This run uses the ASAP7 PDK with modified .lib files. The gates' delay, capacitance and power values were changed, so the results differ from those of the original ASAP7. The other PDK files (.lef, .gds, wire RC) are unchanged.

===== src/rtl/lcd_pkg.sv =====
// Shared definitions for the character-LCD access arbiter: phase encoding,
// default bus timing (in clk cycles at 50 MHz) and the long-wait command check.
package lcd_pkg;

  typedef enum logic [2:0] {
    StIdle,
    StSetup,
    StPulse,
    StHold,
    StWait
  } lcd_state_e;

  localparam int unsigned DefTSetup     = 2;
  localparam int unsigned DefTEnHigh    = 25;
  localparam int unsigned DefTHold      = 2;
  localparam int unsigned DefTWaitChar  = 2500;
  localparam int unsigned DefTWaitClear = 82000;

  localparam logic [7:0] LCD_CMD_CLEAR = 8'h01;
  localparam logic [7:0] LCD_CMD_HOME  = 8'h02;

  // Clear (0x01) and home (0x02/0x03) commands need the long execution wait.
  function automatic logic needs_long_wait(input logic rs, input logic [7:0] data);
    logic [7:0] slow_bits;
    slow_bits = LCD_CMD_CLEAR | LCD_CMD_HOME;
    return !rs && ((data & ~slow_bits) == 8'h00) && ((data & slow_bits) != 8'h00);
  endfunction

  function automatic int unsigned max_of5(input int unsigned a, input int unsigned b,
                                          input int unsigned c, input int unsigned d,
                                          input int unsigned e);
    int unsigned m;
    m = a;
    if (b > m) m = b;
    if (c > m) m = c;
    if (d > m) m = d;
    if (e > m) m = e;
    return m;
  endfunction

endpackage


===== src/rtl/lcd_rr_arbiter2.sv =====
// Two-way round-robin arbiter. Grants are combinational; the last winner is
// remembered so a tie goes to the other requester next time.
module lcd_rr_arbiter2 (
  input  logic clk,
  input  logic rst_n,
  input  logic req0,
  input  logic req1,
  input  logic grant_en,
  output logic gnt0,
  output logic gnt1
);

  // 1 means requester 1 won most recently; resets to 1 so requester 0 wins the first tie.
  logic last_grant_q;

  assign gnt0 = req0 & (~req1 | last_grant_q);
  assign gnt1 = req1 & (~req0 | ~last_grant_q);

  // Record the winner whenever a grant is actually taken.
  always_ff @(posedge clk or negedge rst_n) begin
    if (!rst_n) begin
      last_grant_q <= 1'b1;
    end else if (grant_en && (gnt0 || gnt1)) begin
      last_grant_q <= gnt1;
    end
  end

endmodule


===== src/rtl/lcd_access_arbiter.sv =====
// Shares one character-LCD port between two requesters: round-robin grant,
// then setup / enable pulse / hold / execution wait driven by one down-counter.
module lcd_access_arbiter
  import lcd_pkg::*;
#(
  parameter int unsigned T_SETUP      = DefTSetup,
  parameter int unsigned T_EN_HIGH    = DefTEnHigh,
  parameter int unsigned T_HOLD       = DefTHold,
  parameter int unsigned T_WAIT_CHAR  = DefTWaitChar,
  parameter int unsigned T_WAIT_CLEAR = DefTWaitClear
) (
  input  logic       clk,
  input  logic       rst_n,
  input  logic       req0,
  input  logic       rs0,
  input  logic [7:0] data0,
  output logic       ack0,
  input  logic       req1,
  input  logic       rs1,
  input  logic [7:0] data1,
  output logic       ack1,
  output logic       busy,
  output logic       lcd_en,
  output logic       lcd_rs,
  output logic       lcd_rw,
  output logic       lcd_on,
  output logic [7:0] lcd_data
);

  localparam int unsigned TMax = max_of5(T_SETUP, T_EN_HIGH, T_HOLD, T_WAIT_CHAR, T_WAIT_CLEAR);
  localparam int unsigned CntW = $clog2(TMax) + 1;

  // Each phase loads T-1 and moves on when the counter reaches zero.
  localparam logic [CntW-1:0] SetupLd = CntW'(T_SETUP - 1);
  localparam logic [CntW-1:0] PulseLd = CntW'(T_EN_HIGH - 1);
  localparam logic [CntW-1:0] HoldLd  = CntW'(T_HOLD - 1);
  localparam logic [CntW-1:0] CharLd  = CntW'(T_WAIT_CHAR - 1);
  localparam logic [CntW-1:0] ClearLd = CntW'(T_WAIT_CLEAR - 1);

  lcd_state_e      state_q;
  logic [CntW-1:0] cnt_q;
  logic            busy_q;
  logic            en_q;
  logic            rs_q;
  logic            on_q;
  logic            ack0_q;
  logic            ack1_q;
  logic [7:0]      data_q;

  logic grant_en;
  logic gnt0;
  logic gnt1;
  logic cnt_done;

  assign grant_en = (state_q == StIdle);
  assign cnt_done = (cnt_q == '0);

  lcd_rr_arbiter2 u_arb (
    .clk      (clk),
    .rst_n    (rst_n),
    .req0     (req0),
    .req1     (req1),
    .grant_en (grant_en),
    .gnt0     (gnt0),
    .gnt1     (gnt1)
  );

  // Transfer sequencer: all outputs are registered here; reset drops lcd_en at once.
  always_ff @(posedge clk or negedge rst_n) begin
    if (!rst_n) begin
      state_q <= StIdle;
      cnt_q   <= '0;
      busy_q  <= 1'b0;
      en_q    <= 1'b0;
      rs_q    <= 1'b0;
      on_q    <= 1'b0;
      ack0_q  <= 1'b0;
      ack1_q  <= 1'b0;
      data_q  <= 8'h00;
    end else begin
      on_q   <= 1'b1;
      ack0_q <= 1'b0;
      ack1_q <= 1'b0;
      unique case (state_q)
        StIdle: begin
          if (gnt0 || gnt1) begin
            state_q <= StSetup;
            cnt_q   <= SetupLd;
            busy_q  <= 1'b1;
            ack0_q  <= gnt0;
            ack1_q  <= gnt1;
            rs_q    <= gnt1 ? rs1 : rs0;
            data_q  <= gnt1 ? data1 : data0;
          end
        end
        StSetup: begin
          if (cnt_done) begin
            state_q <= StPulse;
            cnt_q   <= PulseLd;
            en_q    <= 1'b1;
          end else begin
            cnt_q <= cnt_q - 1'b1;
          end
        end
        StPulse: begin
          if (cnt_done) begin
            state_q <= StHold;
            cnt_q   <= HoldLd;
            en_q    <= 1'b0;
          end else begin
            cnt_q <= cnt_q - 1'b1;
          end
        end
        StHold: begin
          if (cnt_done) begin
            state_q <= StWait;
            cnt_q   <= needs_long_wait(rs_q, data_q) ? ClearLd : CharLd;
          end else begin
            cnt_q <= cnt_q - 1'b1;
          end
        end
        StWait: begin
          if (cnt_done) begin
            state_q <= StIdle;
            busy_q  <= 1'b0;
          end else begin
            cnt_q <= cnt_q - 1'b1;
          end
        end
        default: begin
          state_q <= StIdle;
          busy_q  <= 1'b0;
          en_q    <= 1'b0;
        end
      endcase
    end
  end

  assign ack0     = ack0_q;
  assign ack1     = ack1_q;
  assign busy     = busy_q;
  assign lcd_en   = en_q;
  assign lcd_rs   = rs_q;
  assign lcd_rw   = 1'b0;
  assign lcd_on   = on_q;
  assign lcd_data = data_q;

endmodule

===== config.mk =====
export PLATFORM = asap7
export DESIGN_NAME = lcd_access_arbiter
export DESIGN_NICKNAME = d
export VERILOG_FILES = /design/src/rtl/lcd_pkg.sv /design/src/rtl/lcd_rr_arbiter2.sv /design/src/rtl/lcd_access_arbiter.sv
export SDC_FILE = /design/constraint.sdc
export NUM_CORES = 1
export LEC_CHECK = 0
export ABC_AREA = 0
export BC_NLDM_LIB_FILES = /design/modified/asap7sc7p5t_AO_RVT_FF_nldm_211120.lib /design/modified/asap7sc7p5t_INVBUF_RVT_FF_nldm_220122.lib /design/modified/asap7sc7p5t_OA_RVT_FF_nldm_211120.lib /design/modified/asap7sc7p5t_SIMPLE_RVT_FF_nldm_211120.lib /design/modified/asap7sc7p5t_SEQ_RVT_FF_nldm_220123.lib
export BUFFER_PORTS_ARGS = -buffer_cell BUFx2_ASAP7_75t_R
export CORE_MARGIN = 1.2
export CORE_UTILIZATION = 23
export CORNER = BC
export DETAILED_ROUTE_END_ITERATION = 10
export SETUP_SLACK_MARGIN = 50.0
export SLEW_MARGIN = 15
export SYNTH_ARGS = -nofsm -noshare
export SYNTH_HDL_FRONTEND = slang
export SYNTH_SLANG_ARGS = --single-unit

===== constraint.sdc =====
# times in ps, capacitances in fF
create_clock -name clk -period 150 [get_ports clk]
set_input_delay 30 -clock clk [delete_from_list [all_inputs] [get_ports clk]]
set_output_delay 30 -clock clk [all_outputs]
set_load 2 [all_outputs]

===== asap7_excerpts/config.mk =====
# From asap7/config.mk (excerpt)
# The design's config.mk overrides what is set with ?=.
export DONT_USE_CELLS          = *x1p*_ASAP7* *xp*_ASAP7*
export DONT_USE_CELLS          += SDF* ICG*
export IO_PLACER_H             ?= M4
export IO_PLACER_V             ?= M5
export MIN_ROUTING_LAYER       ?= M2
export MIN_CLK_ROUTING_LAYER   ?= M4
export MAX_ROUTING_LAYER       ?= M7

===== asap7_excerpts/tech.lef =====
# From asap7/lef/asap7_tech_1x_201209.lef (excerpt)
LAYER M2
  TYPE ROUTING ;
  DIRECTION HORIZONTAL ;
  WIDTH 0.018 ;
  PITCH 0.045 0.036 ;
END M2
LAYER M3
  TYPE ROUTING ;
  DIRECTION VERTICAL ;
  PITCH 0.036 ;
  WIDTH 0.018 ;
END M3
LAYER M4
  TYPE ROUTING ;
  DIRECTION HORIZONTAL ;
  PITCH 0.048 ;
  WIDTH 0.024 ;
END M4
LAYER M5
  TYPE ROUTING ;
  DIRECTION VERTICAL ;
  PITCH 0.048 ;
  WIDTH 0.024 ;
END M5
LAYER M6
  TYPE ROUTING ;
  DIRECTION HORIZONTAL ;
  PITCH 0.064 ;
  WIDTH 0.032 ;
END M6
LAYER M7
  TYPE ROUTING ;
  DIRECTION VERTICAL ;
  PITCH 0.064 ;
  WIDTH 0.032 ;
  TYPE ROUTING ;
  DIRECTION VERTICAL ;
END M7
# From asap7/lef/asap7sc7p5t_28_R_1x_220121a.lef (excerpt)
SITE asap7sc7p5t
  CLASS CORE ;
  SIZE 0.054 BY 0.270 ;
END asap7sc7p5t

===== asap7_excerpts/setRC.tcl =====
# From asap7/setRC.tcl (excerpt)
# Resistance in kohm and capacitance in fF, per um of wire. Final timing uses extracted values instead.
set_layer_rc -layer M2 -resistance 4.62311E-02 -capacitance 1.84542E-01
set_layer_rc -layer M3 -resistance 3.63251E-02 -capacitance 1.53955E-01
set_layer_rc -layer M4 -resistance 2.03083E-02 -capacitance 1.89434E-01
set_layer_rc -layer M5 -resistance 1.93005E-02 -capacitance 1.71593E-01
set_layer_rc -layer M6 -resistance 1.18619E-02 -capacitance 1.76146E-01
set_layer_rc -layer M7 -resistance 1.25311E-02 -capacitance 1.47030E-01
set_wire_rc -signal -resistance 3.23151E-02 -capacitance 1.73323E-01
set_wire_rc -clock -resistance 5.13971E-02 -capacitance 1.44549E-01

===== asap7_excerpts/modified/cells.lib =====
/* modified .lib (not the original values) */
/* Excerpt of the modified library that the flow read. It holds, for a selection of cell families,
   the type with the most instances after synthesis of the first run. Some cells of the worst setup
   path after layout of the first run are included. Some of that path's arcs have their delay table,
   with only the index points near the path's slews and loads. Further tables are examples, with
   their first few index points only. All files have the units and conditions of the first. Other
   cells, attributes and tables are omitted. */
/* /design/modified/asap7sc7p5t_AO_RVT_FF_nldm_211120.lib (modified) */
library (asap7sc7p5t_AO_RVT_FF_nldm_211120) {
  delay_model : table_lookup;
  capacitive_load_unit (1,ff);
  leakage_power_unit : "1pW";
  time_unit : "1ps";
  voltage_unit : "1V";
  nom_voltage : 0.77;
  lu_table_template (delay_template_7x7_x1) {
    variable_1 : input_net_transition;
    variable_2 : total_output_net_capacitance;
  }
  cell (AOI21x1_ASAP7_75t_R) {
    area : 0.11664;
    leakage_power () {
      value : 63.8262;
    }
    pin (Y) {
      direction : output;
      function : "(!A1 * !B) + (!A2 * !B)";
      timing () {
        related_pin : "A2";
        timing_sense : negative_unate;
        timing_type : combinational;
        cell_rise (delay_template_7x7_x1) {
          index_1 ("5, 10");
          index_2 ("2.88, 5.76");
          values ( \
            "8.27763, 12.8838", \
            "9.0473, 13.6513" \
          );
        }
      }
    }
    pin (A1) {
      direction : input;
      capacitance : 1.25219;
    }
    pin (A2) {
      direction : input;
      capacitance : 1.10067;
    }
    pin (B) {
      direction : input;
      capacitance : 1.25404;
    }
  }
}
/* /design/modified/asap7sc7p5t_INVBUF_RVT_FF_nldm_220122.lib (modified) */
library (asap7sc7p5t_INVBUF_RVT_FF_nldm_211120) {
  lu_table_template (delay_template_7x7_x1) {
    variable_1 : input_net_transition;
    variable_2 : total_output_net_capacitance;
  }
  cell (BUFx2_ASAP7_75t_R) {
    area : 0.0729;
    leakage_power () {
      value : 38.2706;
    }
    pin (Y) {
      direction : output;
      function : "A";
    }
    pin (A) {
      direction : input;
      capacitance : 0.496256;
    }
  }
  cell (BUFx6f_ASAP7_75t_R) {
    area : 0.1458;
    pin (Y) {
      direction : output;
      function : "A";
      timing () {
        related_pin : "A";
        timing_sense : positive_unate;
        timing_type : combinational;
        cell_fall (delay_template_7x7_x1) {
          index_1 ("5, 10, 20");
          index_2 ("2.88, 5.76");
          values ( \
            "7.34712, 8.37459", \
            "8.42001, 9.43998", \
            "10.3576, 11.3934" \
          );
        }
      }
    }
    pin (A) {
      direction : input;
      capacitance : 1.14652;
    }
  }
  cell (INVx1_ASAP7_75t_R) {
    area : 0.04374;
    leakage_power () {
      value : 14.3511;
    }
    pin (Y) {
      direction : output;
      function : "!A";
      timing () {
        related_pin : "A";
        timing_sense : negative_unate;
        timing_type : combinational;
        cell_rise (delay_template_7x7_x1) {
          index_1 ("5, 10, 20");
          index_2 ("0.72, 1.44");
          values ( \
            "4.06697, 5.61338", \
            "5.22433, 6.9302", \
            "6.86221, 9.12813" \
          );
        }
      }
    }
    pin (A) {
      direction : input;
      capacitance : 0.560647;
    }
  }
}
/* /design/modified/asap7sc7p5t_OA_RVT_FF_nldm_211120.lib (modified) */
library (asap7sc7p5t_OA_RVT_FF_nldm_211120) {
  lu_table_template (delay_template_7x7_x1) {
    variable_1 : input_net_transition;
    variable_2 : total_output_net_capacitance;
  }
  power_lut_template (power_template_7x7_x1) {
    variable_1 : input_transition_time;
    variable_2 : total_output_net_capacitance;
  }
  cell (OA211x2_ASAP7_75t_R) {
    area : 0.11664;
    leakage_power () {
      value : 97.7843;
    }
    pin (Y) {
      direction : output;
      function : "(A1 * B * C) + (A2 * B * C)";
      timing () {
        related_pin : "A2";
        timing_sense : positive_unate;
        timing_type : combinational;
        cell_rise (delay_template_7x7_x1) {
          index_1 ("5, 10, 20");
          index_2 ("1.44, 2.88");
          values ( \
            "13.616, 15.7077", \
            "14.4813, 16.5411", \
            "16.5206, 18.5664" \
          );
        }
      }
      internal_power () {
        related_pin : "C";
        when : "(!A1 * A2 * B)";
        rise_power (power_template_7x7_x1) {
          index_1 ("5, 10");
          index_2 ("1.44, 2.88, 5.76");
          values ( \
            "0.268477, 0.275495, 0.286298", \
            "0.265987, 0.272768, 0.283664" \
          );
        }
      }
    }
    pin (A1) {
      direction : input;
      capacitance : 0.557401;
    }
    pin (A2) {
      direction : input;
      capacitance : 0.587532;
    }
    pin (B) {
      direction : input;
      capacitance : 0.450128;
    }
    pin (C) {
      direction : input;
      capacitance : 0.460679;
    }
  }
}
/* /design/modified/asap7sc7p5t_SIMPLE_RVT_FF_nldm_211120.lib (modified) */
library (asap7sc7p5t_SIMPLE_RVT_FF_nldm_250407) {
  lu_table_template (delay_template_7x7) {
    variable_1 : input_net_transition;
    variable_2 : total_output_net_capacitance;
  }
  power_lut_template (power_template_7x7) {
    variable_1 : input_transition_time;
    variable_2 : total_output_net_capacitance;
  }
  cell (AND3x1_ASAP7_75t_R) {
    area : 0.08748;
    cell_leakage_power : 30.3067;
    leakage_power () {
      value : 30.3067;
    }
    pin (Y) {
      direction : output;
      function : "(A * B * C)";
    }
    pin (A) {
      direction : input;
      capacitance : 0.470392;
    }
    pin (B) {
      direction : input;
      capacitance : 0.440962;
    }
    pin (C) {
      direction : input;
      capacitance : 0.4647;
    }
  }
  cell (AND3x4_ASAP7_75t_R) {
    area : 0.20412;
    pin (Y) {
      direction : output;
      function : "(A * B * C)";
      timing () {
        related_pin : "A";
        timing_sense : positive_unate;
        timing_type : combinational;
        cell_fall (delay_template_7x7) {
          index_1 ("5, 10, 20");
          index_2 ("2.88, 5.76, 11.52");
          values ( \
            "11.226, 12.8573, 15.5567", \
            "12.3221, 13.941, 16.6518", \
            "14.5178, 16.134, 18.8472" \
          );
        }
      }
    }
    pin (A) {
      direction : input;
      capacitance : 0.781387;
    }
    pin (B) {
      direction : input;
      capacitance : 0.749311;
    }
    pin (C) {
      direction : input;
      capacitance : 0.774857;
    }
  }
  cell (AND5x2_ASAP7_75t_R) {
    area : 0.2916;
    pin (Y) {
      direction : output;
      function : "(A * B * C * D * E)";
      timing () {
        related_pin : "E";
        timing_sense : positive_unate;
        timing_type : combinational;
        cell_fall (delay_template_7x7) {
          index_1 ("10, 20");
          index_2 ("5.76, 11.52, 23.04");
          values ( \
            "18.6704, 23.5179, 32.6029", \
            "20.9184, 25.7606, 34.8495" \
          );
        }
      }
    }
    pin (A) {
      direction : input;
      capacitance : 0.782374;
    }
    pin (B) {
      direction : input;
      capacitance : 0.747792;
    }
    pin (C) {
      direction : input;
      capacitance : 0.770681;
    }
    pin (D) {
      direction : input;
      capacitance : 0.746705;
    }
    pin (E) {
      direction : input;
      capacitance : 0.738266;
    }
  }
  cell (NAND2x1_ASAP7_75t_R) {
    area : 0.08748;
    cell_leakage_power : 35.7812;
    leakage_power () {
      value : 35.7812;
    }
    pin (Y) {
      direction : output;
      function : "(!A) + (!B)";
      timing () {
        related_pin : "A";
        timing_sense : negative_unate;
        timing_type : combinational;
        cell_rise (delay_template_7x7) {
          index_1 ("5, 10, 20");
          index_2 ("0.72, 1.44, 2.88");
          values ( \
            "7.52229, 9.46448, 13.2398", \
            "9.11216, 11.066, 14.867", \
            "11.9255, 14.2502, 18.2011" \
          );
        }
      }
      internal_power () {
        related_pin : "B";
        rise_power (power_template_7x7) {
          index_1 ("5, 10, 20");
          index_2 ("0.72, 1.44");
          values ( \
            "0.31597, 0.345458", \
            "0.288184, 0.313767", \
            "0.27836, 0.293665" \
          );
        }
      }
    }
    pin (A) {
      direction : input;
      capacitance : 0.906343;
    }
    pin (B) {
      direction : input;
      capacitance : 0.907662;
    }
  }
  cell (NOR2x1_ASAP7_75t_R) {
    area : 0.08748;
    cell_leakage_power : 30.7348;
    leakage_power () {
      value : 30.7348;
    }
    pin (Y) {
      direction : output;
      function : "(!A * !B)";
      timing () {
        related_pin : "A";
        timing_sense : negative_unate;
        timing_type : combinational;
        cell_rise (delay_template_7x7) {
          index_1 ("5, 10, 20");
          index_2 ("0.72, 1.44");
          values ( \
            "3.77544, 4.82658", \
            "4.45359, 5.53828", \
            "5.32726, 6.62052" \
          );
        }
      }
    }
    pin (A) {
      direction : input;
      capacitance : 0.795291;
    }
    pin (B) {
      direction : input;
      capacitance : 0.806059;
    }
  }
  cell (OR3x1_ASAP7_75t_R) {
    area : 0.08748;
    cell_leakage_power : 31.3069;
    leakage_power () {
      value : 31.3069;
    }
    pin (Y) {
      direction : output;
      function : "(A) + (B) + (C)";
      timing () {
        related_pin : "A";
        timing_sense : positive_unate;
        timing_type : combinational;
        cell_rise (delay_template_7x7) {
          index_1 ("5, 10");
          index_2 ("0.72, 1.44, 2.88");
          values ( \
            "10.2851, 12.4281, 16.4448", \
            "11.734, 13.8797, 17.9041" \
          );
        }
      }
    }
    pin (A) {
      direction : input;
      capacitance : 0.522956;
    }
    pin (B) {
      direction : input;
      capacitance : 0.49055;
    }
    pin (C) {
      direction : input;
      capacitance : 0.517014;
    }
  }
  cell (TIEHIx1_ASAP7_75t_R) {
    area : 0.04374;
    cell_leakage_power : 0.432423;
    leakage_power () {
      value : 0.432423;
    }
    pin (H) {
      direction : output;
      function : "1";
    }
  }
  cell (XNOR2x2_ASAP7_75t_R) {
    area : 0.16038;
    cell_leakage_power : 71.0079;
    leakage_power () {
      value : 71.0079;
    }
    pin (Y) {
      direction : output;
      function : "(A * B) + (!A * !B)";
      timing () {
        related_pin : "A";
        timing_sense : non_unate;
        timing_type : combinational;
        cell_rise (delay_template_7x7) {
          index_1 ("5, 10, 20");
          index_2 ("1.44, 2.88");
          values ( \
            "11.8191, 13.1115", \
            "12.4777, 13.7732", \
            "13.6304, 14.9242" \
          );
        }
      }
    }
    pin (A) {
      direction : input;
      capacitance : 0.822502;
    }
    pin (B) {
      direction : input;
      capacitance : 0.770898;
    }
  }
}
/* /design/modified/asap7sc7p5t_SEQ_RVT_FF_nldm_220123.lib (modified) */
library (asap7sc7p5t_SEQ_RVT_FF_nldm_220123) {
  lu_table_template (delay_template_7x7) {
    variable_1 : input_net_transition;
    variable_2 : total_output_net_capacitance;
  }
  power_lut_template (passive_power_template_7x1) {
    variable_1 : input_transition_time;
  }
  cell (DFFASRHQNx1_ASAP7_75t_R) {
    area : 0.37908;
    leakage_power () {
      value : 104.869;
    }
    pin (QN) {
      direction : output;
      function : "IQN";
      timing () {
        related_pin : "CLK";
        timing_sense : non_unate;
        timing_type : rising_edge;
        cell_fall (delay_template_7x7) {
          index_1 ("10, 20, 40");
          index_2 ("0.72, 1.44, 2.88, 5.76");
          values ( \
            "34.6297, 38.1999, 43.948, 52.7117", \
            "37.1797, 40.7442, 46.5002, 55.2643", \
            "40.9563, 44.5178, 50.2654, 59.0366" \
          );
        }
      }
    }
    pin (CLK) {
      direction : input;
      capacitance : 0.52831;
      internal_power () {
        when : "(!D * !RESETN * !SETN * !QN)";
        rise_power (passive_power_template_7x1) {
          index_1 ("5, 10, 20");
          values ( \
            "0.34119, 0.336253, 0.331471" \
          );
        }
      }
    }
    pin (D) {
      direction : input;
      capacitance : 0.6546;
    }
    pin (RESETN) {
      direction : input;
      capacitance : 0.843054;
    }
    pin (SETN) {
      direction : input;
      capacitance : 1.22268;
    }
    ff (IQN,IQNN) {
      clear : "!SETN";
      clocked_on : "CLK";
      next_state : "!D";
      preset : "!RESETN";
    }
  }
}

(results with the modified .lib)
Cells and area after synthesis of the first run, for the excerpt's cell types
cells by type
  cell                           count  area of all instances (sq um)
  INVx1                          43     1.881
  DFFASRHQNx1                    36     13.647
  NAND2x1                        23     2.012
  AND3x1                         18     1.575
  OA211x2                        17     1.983
  AOI21x1                        16     1.866
  NOR2x1                         9      0.787
  BUFx2                          8      0.583
  OR3x1                          7      0.612
  AND5x2                         2      0.583
  XNOR2x2                        2      0.321
  BUFx6f                         2      0.292
  TIEHIx1                        1      0.044
  types not in the excerpt (24)  82     8.690
  total                          266    34.875

Cell delays on the worst setup path of the routed design of the first run
Loads are pin plus wire capacitance. Wire resistance can move a delay away from a plain table lookup.

launch
  path kind = register to register
  launch clock arrival = 25.9 ps

arcs
  cell         timing arc  edge in and out  wire delay to the input (ps)  input slew (ps)  fanout  load capacitance (fF)  arc delay (ps)
  DFFASRHQNx1  CLK -> QN   rise -> fall     0.0                           11.5             2       1.60                   39.2
  AND5x2       E -> Y      fall -> fall     0.2                           18.4             3       3.61                   18.5
  BUFx6f       A -> Y      fall -> fall     0.6                           9.4              2       2.24                   8.0
  AND3x4       A -> Y      fall -> fall     0.2                           3.4              5       4.26                   11.6
  BUFx6f       A -> Y      fall -> fall     0.1                           7.1              3       2.68                   7.6
  AOI21x1      A2 -> Y     fall -> rise     0.4                           3.8              4       3.45                   8.9
  BUFx3        A -> Y      rise -> rise     0.3                           16.1             5       3.83                   10.8
  OA21x2       B -> Y      rise -> rise     0.3                           7.3              1       0.67                   11.0
  OA211x2      A2 -> Y     rise -> rise     0.0                           4.6              1       1.32                   13.3

at the end point
  arrival = 157.2 ps
  data required time = 163.4 ps
  slack = 6.2 ps

(results with the modified .lib)
==> results of run 1 <==
[state kept, by name, indices dropped and copies added (netlist names)]
signal and cells:
lcd_rs 1, lcd_en 1, ack1 1, lcd_on 1, busy 1, ack0 1
u_arb.last_grant_q 1, cnt_q 18, lcd_data 8, state_q 3
[path summary, 6_finish.rpt]
kind / start / endpoint / slack [ps] / cells past startpoint
worst max-delay path: cnt_q[4] / cnt_q[8] / 6 / 8
worst min-delay path: rst_n / state_q[0] / 4 / 1
worst max register to register: cnt_q[4] / cnt_q[8] / 6 / 8
worst min register to register: lcd_data[6] / lcd_data[6] / 38 / 2
max in group asynchronous: rst_n / cnt_q[10] / 113 / 2
min in group clk: rs0 / lcd_rs / 17 / 4
[per-stage QoR]
| step | total power, mW | setup TNS [ps] |
|---|---|---|
| final | 1.98 | 0 |
| after global routing | 2.05 | 0 |
| after CTS | 1.91 | 0 |
| after detailed placement | 1.57 | 0 |
| after global placement | 1.56 | 0 |
| after floorplan | 1.26 | -0.942 |
[final cells by class]
type	count	area [um2]
fillers	689	96.6
multi-input cells	171	19.4
flip-flops and latches	36	13.6
repair buffers	126	12.2
well taps	90	2.62
inverters	44	2.06
tie cells	38	1.66
clock buffers	5	0.510
clock inverters	3	0.262
[cells by family after synthesis]
family                    Yosys count  synth area share
and+or+nand+nor                    93             0.265
AOI/OAI and AO/OA                  75             0.240
buffers and inverters              58            0.0916
DFF                                36             0.391
xor gates and xnor gates            2           0.00920
other                               2           0.00251
[cell usage after synthesis, types with 2 or more instances]
cell type / number
AND2x2: 13
AND3x1: 18
AND4x1: 5
AND4x2: 2
AND5x1: 4
AND5x2: 2
AO21x1: 15
AO221x1: 2
AO32x1: 3
AOI21x1: 16
BUFx2: 8
BUFx3: 3
BUFx6f: 2
DFFASRHQNx1: 36
INVx1: 43
NAND2x1: 23
NAND3x1: 2
NOR2x1: 9
OA211x2: 17
OA21x2: 15
OA222x2: 2
OAI21x1: 2
OR2x2: 3
OR3x1: 7
XNOR2x2: 2
[layer usage]
| layer | track usage | vias to the layer above | share of wire |
|---|---|---|---|
| M7 | 0 | - | 0 |
| M6 | 0 | 0 | 0 |
| M5 | 0.0168 | 0 | 0.036 |
| M4 | 0.0111 | 24 | 0.070 |
| M3 | 0.0926 | 138 | 0.50 |
| M2 | 0.0976 | 1607 | 0.40 |
| M1 | - | 1186 | - |
[timing repair]
item,CTS,global route
pin swaps,23,35
setup buffers,30,18
setup endpoints to repair,47,49
gates cloned,2,1
gates resized for setup,47,12
[where the power goes]
part	internal, mW	switching (mW)	total (mW)
registers	0.542	0.0673	0.609
clock network	0.0909	0.137	0.228
logic	0.688	0.451	1.14
==> run summary, run 1 <==
Post-DRT Antenna Nets - 0
placed cell area - 44.3 um2
Die Span X - 14.7 um
Top FF cell, synth - DFFASRHQNx1
slowest cell on the critical path - DFFASRHQNx1
Worst Clk Skew - 2.60 ps
Initial DRC Count - 48
wire length on M4 - 55 um
hold crit path type - in -> async
IO buf count - 35
Critical Path End Type - register
M3 routed WL - 391 um
status - finished, final reports clean
maximum clock rate - 6960 MHz
Max Slew Vio Count - 0
die area - 216 um2
# IOs - 37
layout net count - 444
Worst setup SP type - register
final non-filler cell total - 513
Tot GR Track Use - 0.0449
fin util - 0.351
dpl ws - 4.59 ps
Final Hold Vio Count - 0
CTS Sinks - 36
number of synthesized register bits - 36
commonest non-fill, non-tap cells in the layout - BUFx3, TIEHIx1, INVx1, DFFASRHQNx1, BUFx6f
Slew @ Worst Pin - 60.2 ps
Area Overhead vs Synth - 50.1%
Synth top area share - 0.391
PD cells - 37800 mW/mm2
ANT cells - 0
Core Rows - 45
Routed WL per cell - 1.54 um
Worst Path Required - 163 ps
period utilization - 0.958
Final WS setup - 6.23 ps
type of the worst setup path - reg -> reg
clock latency at the later pin of the worst-skew pair - 27 ps
Starting Density - 0.234
drt drc - 0
total of max-cap violations - 0
synthesized cell area - 34.9 um2
delay-heaviest family, CP - flip-flops
wirelength, routed - 788 um
Cells after Synth - 266
count of cell types in the netlist - 37
CTS Hold Bufs - 0
H-tree level count - 2
cells along the critical path - AND5x2 -> BUFx6f -> AND3x4 -> BUFx6f -> AOI21x1 -> BUFx3 -> OA21x2 -> OA211x2
vias in the first global route - 2830
clock root buffer - BUFx4
WL M2 - 312 um
first-pass GRT wire length - 1270 um
RSZ-0062 raised after global routing - yes
Final GP Congestion - 0.563
Hold WS - 3.68 ps
largest net degree at the start of global routing - 24
Seq/Total Area, Yosys - 0.391
share of cells above drive strength 1 - 0.515
HPWL Detailed - 571 um
most common cell after layout, fill and taps aside - BUFx3
CTS buffer count - 5
GRT overflow - 0
largest area contributor in the netlist - DFFASRHQNx1
worst-path fanout max - 5
CP most frequent cell - BUFx6f
endpoints failing setup - 0
CP bufs+invs - 3
Pleak - 18.9 nW
Vias/cell - 5.76
worst vdd ir - 7.53 mV
via count - 2955
min Tclk post-route - 144 ps
dpl cells - 454
Avg Inst Size Synth - 0.131 um2
CTS tree - built
Worst EP arrival - 157 ps
Die Height - 14.7 um
Synth area leaders - DFFASRHQNx1, NAND2x1, OA211x2
Max Buffers Root-to-Sink - 2
max incr delay on CP - 39 ps
YS warnings - 1
drt first pass iters - 5
Post-synth ARST share - 1.00
clk slew on worst S/H paths - 12 ps
core area - 149 um2
normalized max-slew margin - 0.812
post-route design area - 52.3 um2
Note: power is estimated with default switching activity, not from simulation.
==> run 2: changes to the inputs <==
ABC_AREA = 1   (was 0)
(results with the modified .lib)
==> run 2 against run 1 <==
  * The run now ends with hold timing unresolved
  * Routed wire length shrank 5.3%
  * Non-clock buffer count shrank 16
  * Largest cell class unchanged
  * Via count decreased by 8.8%
  * Critical path type unchanged
  * Hold slack worse by 3.8 ps
  * Combinational power rose by 71%
==> run summary, run 2 <==
Slew @ Worst Pin - 40.6 ps (-19.6 ps)
Avg Inst Size Synth - 0.132 um2 (+0.85%)
Worst Path Required - 163 ps (about the same)
clock root buffer - BUFx4
Synth top area share - 0.373 (-0.0187)
Die Span X - 15.0 um (+2.1%)
core area - 156 um2 (+4.5%)
CTS tree - built
status - complete, but fails checks
ANT cells - 0 (unchanged)
count leader, synth - NOR2x1
max reg flops - 18 (unchanged)
period utilization - 0.880 (-0.0780)
H-tree level count - 2 (unchanged)
largest net degree at the start of global routing - 16 (-33%)
post-route design area - 51.7 um2 (-1.2%)
fillers - 717 (+4.1%)
# IOs - 37 (unchanged)
Final GP Congestion - 0.522 (-7.2%)
WL M2 - 302 um (-3.2%)
YS warnings - 1 (unchanged)
max incr delay on CP - 42 ps (+3 ps)
RSZ-0062 raised after global routing - yes
Routed WL per cell - 1.44 um (-6.4%)
clock latency at the later pin of the worst-skew pair - 26 ps (about the same)
normalized max-slew margin - 0.873 (+0.0611)
Seq/Total Area, Yosys - 0.373 (-0.0187)
share of cells above drive strength 1 - 0.419 (-0.0962)
layout net count - 448 (+0.90%)
commonest cells in the synthesized netlist - NOR2x1, INVx1, DFFASRHQNx1
clk slew on worst S/H paths - 12 ps (about the same)
Final TNS setup - 0 ps (unchanged)
Max Buffers Root-to-Sink - 2 (unchanged)
violated checks - hold timing
endpoints failing setup - 0 (unchanged)
Critical Path End Type - register
Post-synth ARST share - 1.00 (unchanged)
HPWL Detailed - 526 um (-8.0%)
dpl ws - 3.60 ps (-0.985 ps)
die area - 226 um2 (+4.2%)
final non-filler cell total - 519 (+1.2%)
Starting Density - 0.235 (+0.00122)
Post-DRT Antenna Nets - 0 (unchanged)
Cells after Synth - 277 (+4.1%)
Worst Clk Skew - 1.80 ps (-0.800 ps)
register with the most flip-flops - cnt_q
min Tclk post-route - 132 ps (-11.7 ps)
fin util - 0.332 (-0.0191)
commonest non-fill, non-tap cells in the layout - BUFx3, NOR2x1, TIEHIx1
Final Hold Vio Count - 1 (+1)
IO buf count - 35 (unchanged)
Core Rows - 46 (+2.2%)
PD cells - 54800 mW/mm2 (+45%)
type of the worst setup path - reg -> reg
Tot GR Track Use - 0.0422 (-0.00269)
Final WS setup - 17.9 ps (+11.7 ps)
Worst EP arrival - 146 ps (-12 ps)
wire length on M4 - 61 um (+11%)
total of max-cap violations - 0 (unchanged)
Max Slew Vio Count - 0 (unchanged)
maximum clock rate - 7570 MHz (+8.9%)
GRT overflow - 0 (unchanged)
Vias/cell - 5.19 (-9.9%)
number of synthesized register bits - 36 (unchanged)
CTS Sinks - 36 (unchanged)
CTS Hold Bufs - 0 (unchanged)
CTS buffer count - 5 (unchanged)
first-pass GRT wire length - 1250 um (-1.6%)
most common cell after layout, fill and taps aside - BUFx3
dpl cells - 453 (-0.22%)
Hold WS - -0.127 ps (-3.81 ps)
largest area contributor in the netlist - DFFASRHQNx1
Die Height - 15.0 um (+2.1%)
M3 routed WL - 374 um (-4.3%)
worst-path fanout max - 7 (+2)
wirelength, routed - 746 um (-5.3%)
Initial DRC Count - 55 (+15%)
count of cell types in the netlist - 30 (-19%)
Top FF cell, synth - DFFASRHQNx1
synthesized cell area - 36.6 um2 (+5.0%)
placed cell area - 44.4 um2 (+0.13%)
vias in the first global route - 2693 (-4.8%)
via count - 2695 (-8.8%)
slowest cell on the critical path - DFFASRHQNx1
Worst setup SP type - register
worst vdd ir - 9.54 mV (+27%)
hold crit path type - in -> async
Synth area leaders - DFFASRHQNx1, NOR2x1, AOI21x1
drt first pass iters - 3 (-2)
Area Overhead vs Synth - 41.2%
CP bufs+invs - 2 (-1)
cells along the critical path - NAND2x2 -> NOR2x1 -> NAND2x2 -> BUFx3 -> NOR3x2 -> XOR2x2 -> NOR2x1 -> AOI21x1 -> INVx2
Pleak - 16.2 nW (-14%)
total power - 2.83 mW (+43%)
delay-heaviest family, CP - flip-flops
drt drc - 0 (unchanged)
[run 2: changes by cell type after synthesis, moves of 5 or more]
cell     change
NOR2x1      +55
AOI21x1     +17
OA211x2     -16
AND3x1      -15
NOR3x1      +13
NAND2x1     -11
OA21x2      -10
XOR2x2      +10
OR3x1        -7
AND2x2       -6
INVx2        +6
NOR2x2       +5
[run 2: final timing paths]
check,start,end,slack [ps],cells past startpoint
max,cnt_q[5],cnt_q[13],18,9
min in group clk,data0[3],lcd_data[3],7,3
min reg2reg,u_arb.last_grant_q,u_arb.last_grant_q,39,3
max in group asynchronous,rst_n,cnt_q[15],113,2
max reg2reg,cnt_q[5],cnt_q[13],18,9
min,rst_n,cnt_q[11],-0.1,1
[run 2: power breakdown]
part / internal (mW) / switching [mW]
registers: 0.560 / 0.0894
clock network: 0.100 / 0.132
logic: 1.01 / 0.943
total: 1.67 / 1.16
[run 2: layout make-up]
cell class                      instances  area [um2]  area share
Multi-Input combinational cell        185        21.0       0.405
Sequential cell                        36        13.6       0.264
Tap cell                               92        2.68      0.0519
Timing Repair Buffer                  110        9.58       0.185
Tie cell                               38        1.66      0.0321
Inverter                               50        2.42      0.0468
Clock buffer                            6       0.612      0.0118
Clock inverter                          2       0.160     0.00310
[run 2: cells by family (layout without fill, tap and decap cells)]
group,after synthesis,in the layout,share of synthesized area
xor gates and xnor gates,10,10,0.0438
buffers and inverters,59,168,0.0912
AOI/OAI and AO/OA,59,60,0.178
and+or+nand+nor,111,115,0.312
other,2,38,0.00239
DFF,36,36,0.373
[run 2: repair_timing]
item                                    4_1_cts  5_1_grt
gates resized for setup                      38        2
pin swaps                                    17       11
gates cloned                                  6        0
setup buffers                                39       13
endpoints found under the setup margin       47       47
[run 2: per-layer routing]
layer | track usage | part of all wire | vias to the layer above
M1 | - | - | 1116
M2 | 0.0934 | 0.40 | 1480
M3 | 0.0870 | 0.50 | 86
M4 | 0.0173 | 0.082 | 13
M5 | 0.00687 | 0.011 | 0
M6 | 0 | 0 | 0
M7 | 0 | 0 | -
==> run 3: changes to the inputs <==
CORE_MARGIN = unset   (was 1.2)
(results with the modified .lib)
==> run 3 against run 2 <==
  * Clock skew is 0.27 ps lower
  * Critical path type unchanged
  * Clock power is 12% lower
  * Worst setup slack got worse by 1.5 ps
  * Count of clock-buffer cells in the layout fell by 1
  * Power down 0.67%
  * Largest cell class unchanged
  * Utilization fell by 0.36 points
  * The flow now finishes without violations
  * Combinational power about the same
  * Final area down 0.65%
==> run summary, run 3 (synthesis results as in run 2) <==
status - finished, final reports clean
commonest non-fill, non-tap cells in the layout - BUFx3, NOR2x1, TIEHIx1
Worst Clk Skew - 1.53 ps (-0.266 ps)
worst-path fanout max - 6 (-1)
Vias/cell - 5.20 (+0.15%)
die area - 214 um2 (-5.3%)
Worst EP arrival - 147 ps (about the same)
GRT overflow - 0 (unchanged)
Die Span X - 14.6 um (-2.7%)
endpoints failing setup - 0 (unchanged)
Max Slew Vio Count - 0 (unchanged)
maximum clock rate - 7490 MHz (-1.1%)
Final WS setup - 16.4 ps (-1.51 ps)
Core Rows - 46 (unchanged)
period utilization - 0.891 (+0.0100)
Pleak - 16.1 nW (-0.91%)
total of max-cap violations - 0 (unchanged)
HPWL Detailed - 516 um (-1.8%)
Max Buffers Root-to-Sink - 2 (unchanged)
wire length on M4 - 55 um (-9.8%)
clock latency at the later pin of the worst-skew pair - 26 ps (about the same)
layout net count - 444 (-0.89%)
placed cell area - 44.2 um2 (-0.39%)
post-route design area - 51.4 um2 (-0.65%)
PD cells - 54800 mW/mm2 (about the same)
Hold WS - 7.23 ps (+7.36 ps)
share of cells above drive strength 1 - 0.419 (about the same)
Starting Density - 0.234 (-0.00101)
RSZ-0062 raised after global routing - yes
H-tree level count - 2 (unchanged)
CTS Sinks - 36 (unchanged)
r2r setup slk - 16 ps (-2 ps)
via count - 2673 (-0.82%)
largest net degree at the start of global routing - 24 (+8)
max reg flops - 18 (unchanged)
Final Hold Vio Count - 0 (-1)
R2R cell count - 9 (unchanged)
critical path endpoint - cnt_q[2]
vias in the first global route - 2701 (+0.30%)
Area Overhead vs Synth - 40.3%
worst r2r src - cnt_q[8]
fillers - 724 (+0.98%)
Worst Setup SP - cnt_q[8]
FF-to-FF End - cnt_q[2]
normalized max-slew margin - 0.826 (-0.0471)
hold crit path type - in -> async
CTS buffer count - 5 (unchanged)
M3 routed WL - 370 um (-1.1%)
min Tclk post-route - 134 ps (+1.51 ps)
worst vdd ir - 8.74 mV (-8.4%)
dpl ws - 5.65 ps (+2.04 ps)
drt first pass iters - 2 (-1)
fin util - 0.329 (-0.00357)
Tot GR Track Use - 0.0442 (+0.00202)
wirelength, routed - 721 um (-3.4%)
type of the worst setup path - reg -> reg
Routed WL per cell - 1.40 um (-2.4%)
Post-DRT Antenna Nets - 0 (unchanged)
Die Height - 14.6 um (-2.7%)
first-pass GRT wire length - 1230 um (-1.9%)
CTS tree - built
clk slew on worst S/H paths - 11 ps (about the same)
Final TNS setup - 0 ps (unchanged)
IO buf count - 35 (unchanged)
CTS Hold Bufs - 0 (unchanged)
Initial DRC Count - 25 (-55%)
Worst setup SP type - register
Worst Path Required - 163 ps (about the same)
WL M2 - 284 um (-6.0%)
Final GP Congestion - 0.524 (+0.31%)
most common cell after layout, fill and taps aside - BUFx3
Slew @ Worst Pin - 55.7 ps (+15.1 ps)
# IOs - 37 (unchanged)
Critical Path End Type - register
register with the most flip-flops - cnt_q
clock root buffer - BUFx4
drt drc - 0 (unchanged)
core area - 156 um2 (+0.43%)
ANT cells - 0 (unchanged)
==> run 3: area by class of cell <==
cell class / instances / area [um2] / area share
Multi-Input combinational cell: 184 / 21.0 / 0.409
Sequential cell: 36 / 13.6 / 0.266
Timing Repair Buffer: 107 / 9.32 / 0.181
Tap cell: 92 / 2.68 / 0.0522
Inverter: 50 / 2.42 / 0.0471
Tie cell: 38 / 1.66 / 0.0323
Clock buffer: 5 / 0.510 / 0.00993
Clock inverter: 2 / 0.117 / 0.00227
==> run 3: how the worst min path moves through the flow <==
| stage | start | endpoint | slack [ps] | depth (start not counted) |
|---|---|---|---|---|
| floorplan | rst_n | u_arb.last_grant_q | 7 | 0 |
| global placement | busy | busy | 33 | 1 |
| detailed placement | busy | busy | 33 | 1 |
| CTS | data0[6] | lcd_data[6] | 8 | 3 |
| global route | data0[1] | lcd_data[1] | 8 | 3 |
| finish | rst_n | cnt_q[10] | 7 | 1 |
==> run 3: repair_timing <==
item,in CTS,in global routing
setup endpoints to repair,47,47
gates cloned,5,0
setup buffers,38,13
hold endpoints to repair,0,0
pin swaps,23,13
gates resized for setup,40,4
==> run 3: power by group <==
| part | switching [mW] | leakage, nW | internal, mW |
|---|---|---|---|
| logic | 0.947 | 13.6 | 1.02 |
| registers | 0.0882 | 2.24 | 0.561 |
| clock network | 0.122 | 0.196 | 0.0820 |
==> run 3: critical path, cell delays in order, from the launching register on <==
cell	delay [ps]
DFFASRHQNx1	41
NAND2x1	15
NOR2x1	8
NAND2x2	11
NOR3x2	9
NOR2x2	6
NOR2x2	9
NOR2x2	9
NOR2x1	5
AOI21x1	5
==> run 3: per-stage QoR <==
step | total power [mW] | std cells
after CTS | 2.71 | 501
final | 2.81 | 514
after detailed placement | 2.14 | 451
after global placement | 2.13 | 451
after floorplan | 1.94 | 313
after global routing | 2.94 | 514
==> run 3: per-layer routing <==
| metal | part of all wire | track usage | up-vias |
|---|---|---|---|
| M7 | 0 | 0 | - |
| M6 | 0 | 0 | 0 |
| M5 | 0.015 | 0.00892 | 0 |
| M4 | 0.076 | 0.0177 | 16 |
| M3 | 0.51 | 0.0936 | 99 |
| M2 | 0.39 | 0.0937 | 1454 |
| M1 | - | - | 1104 |
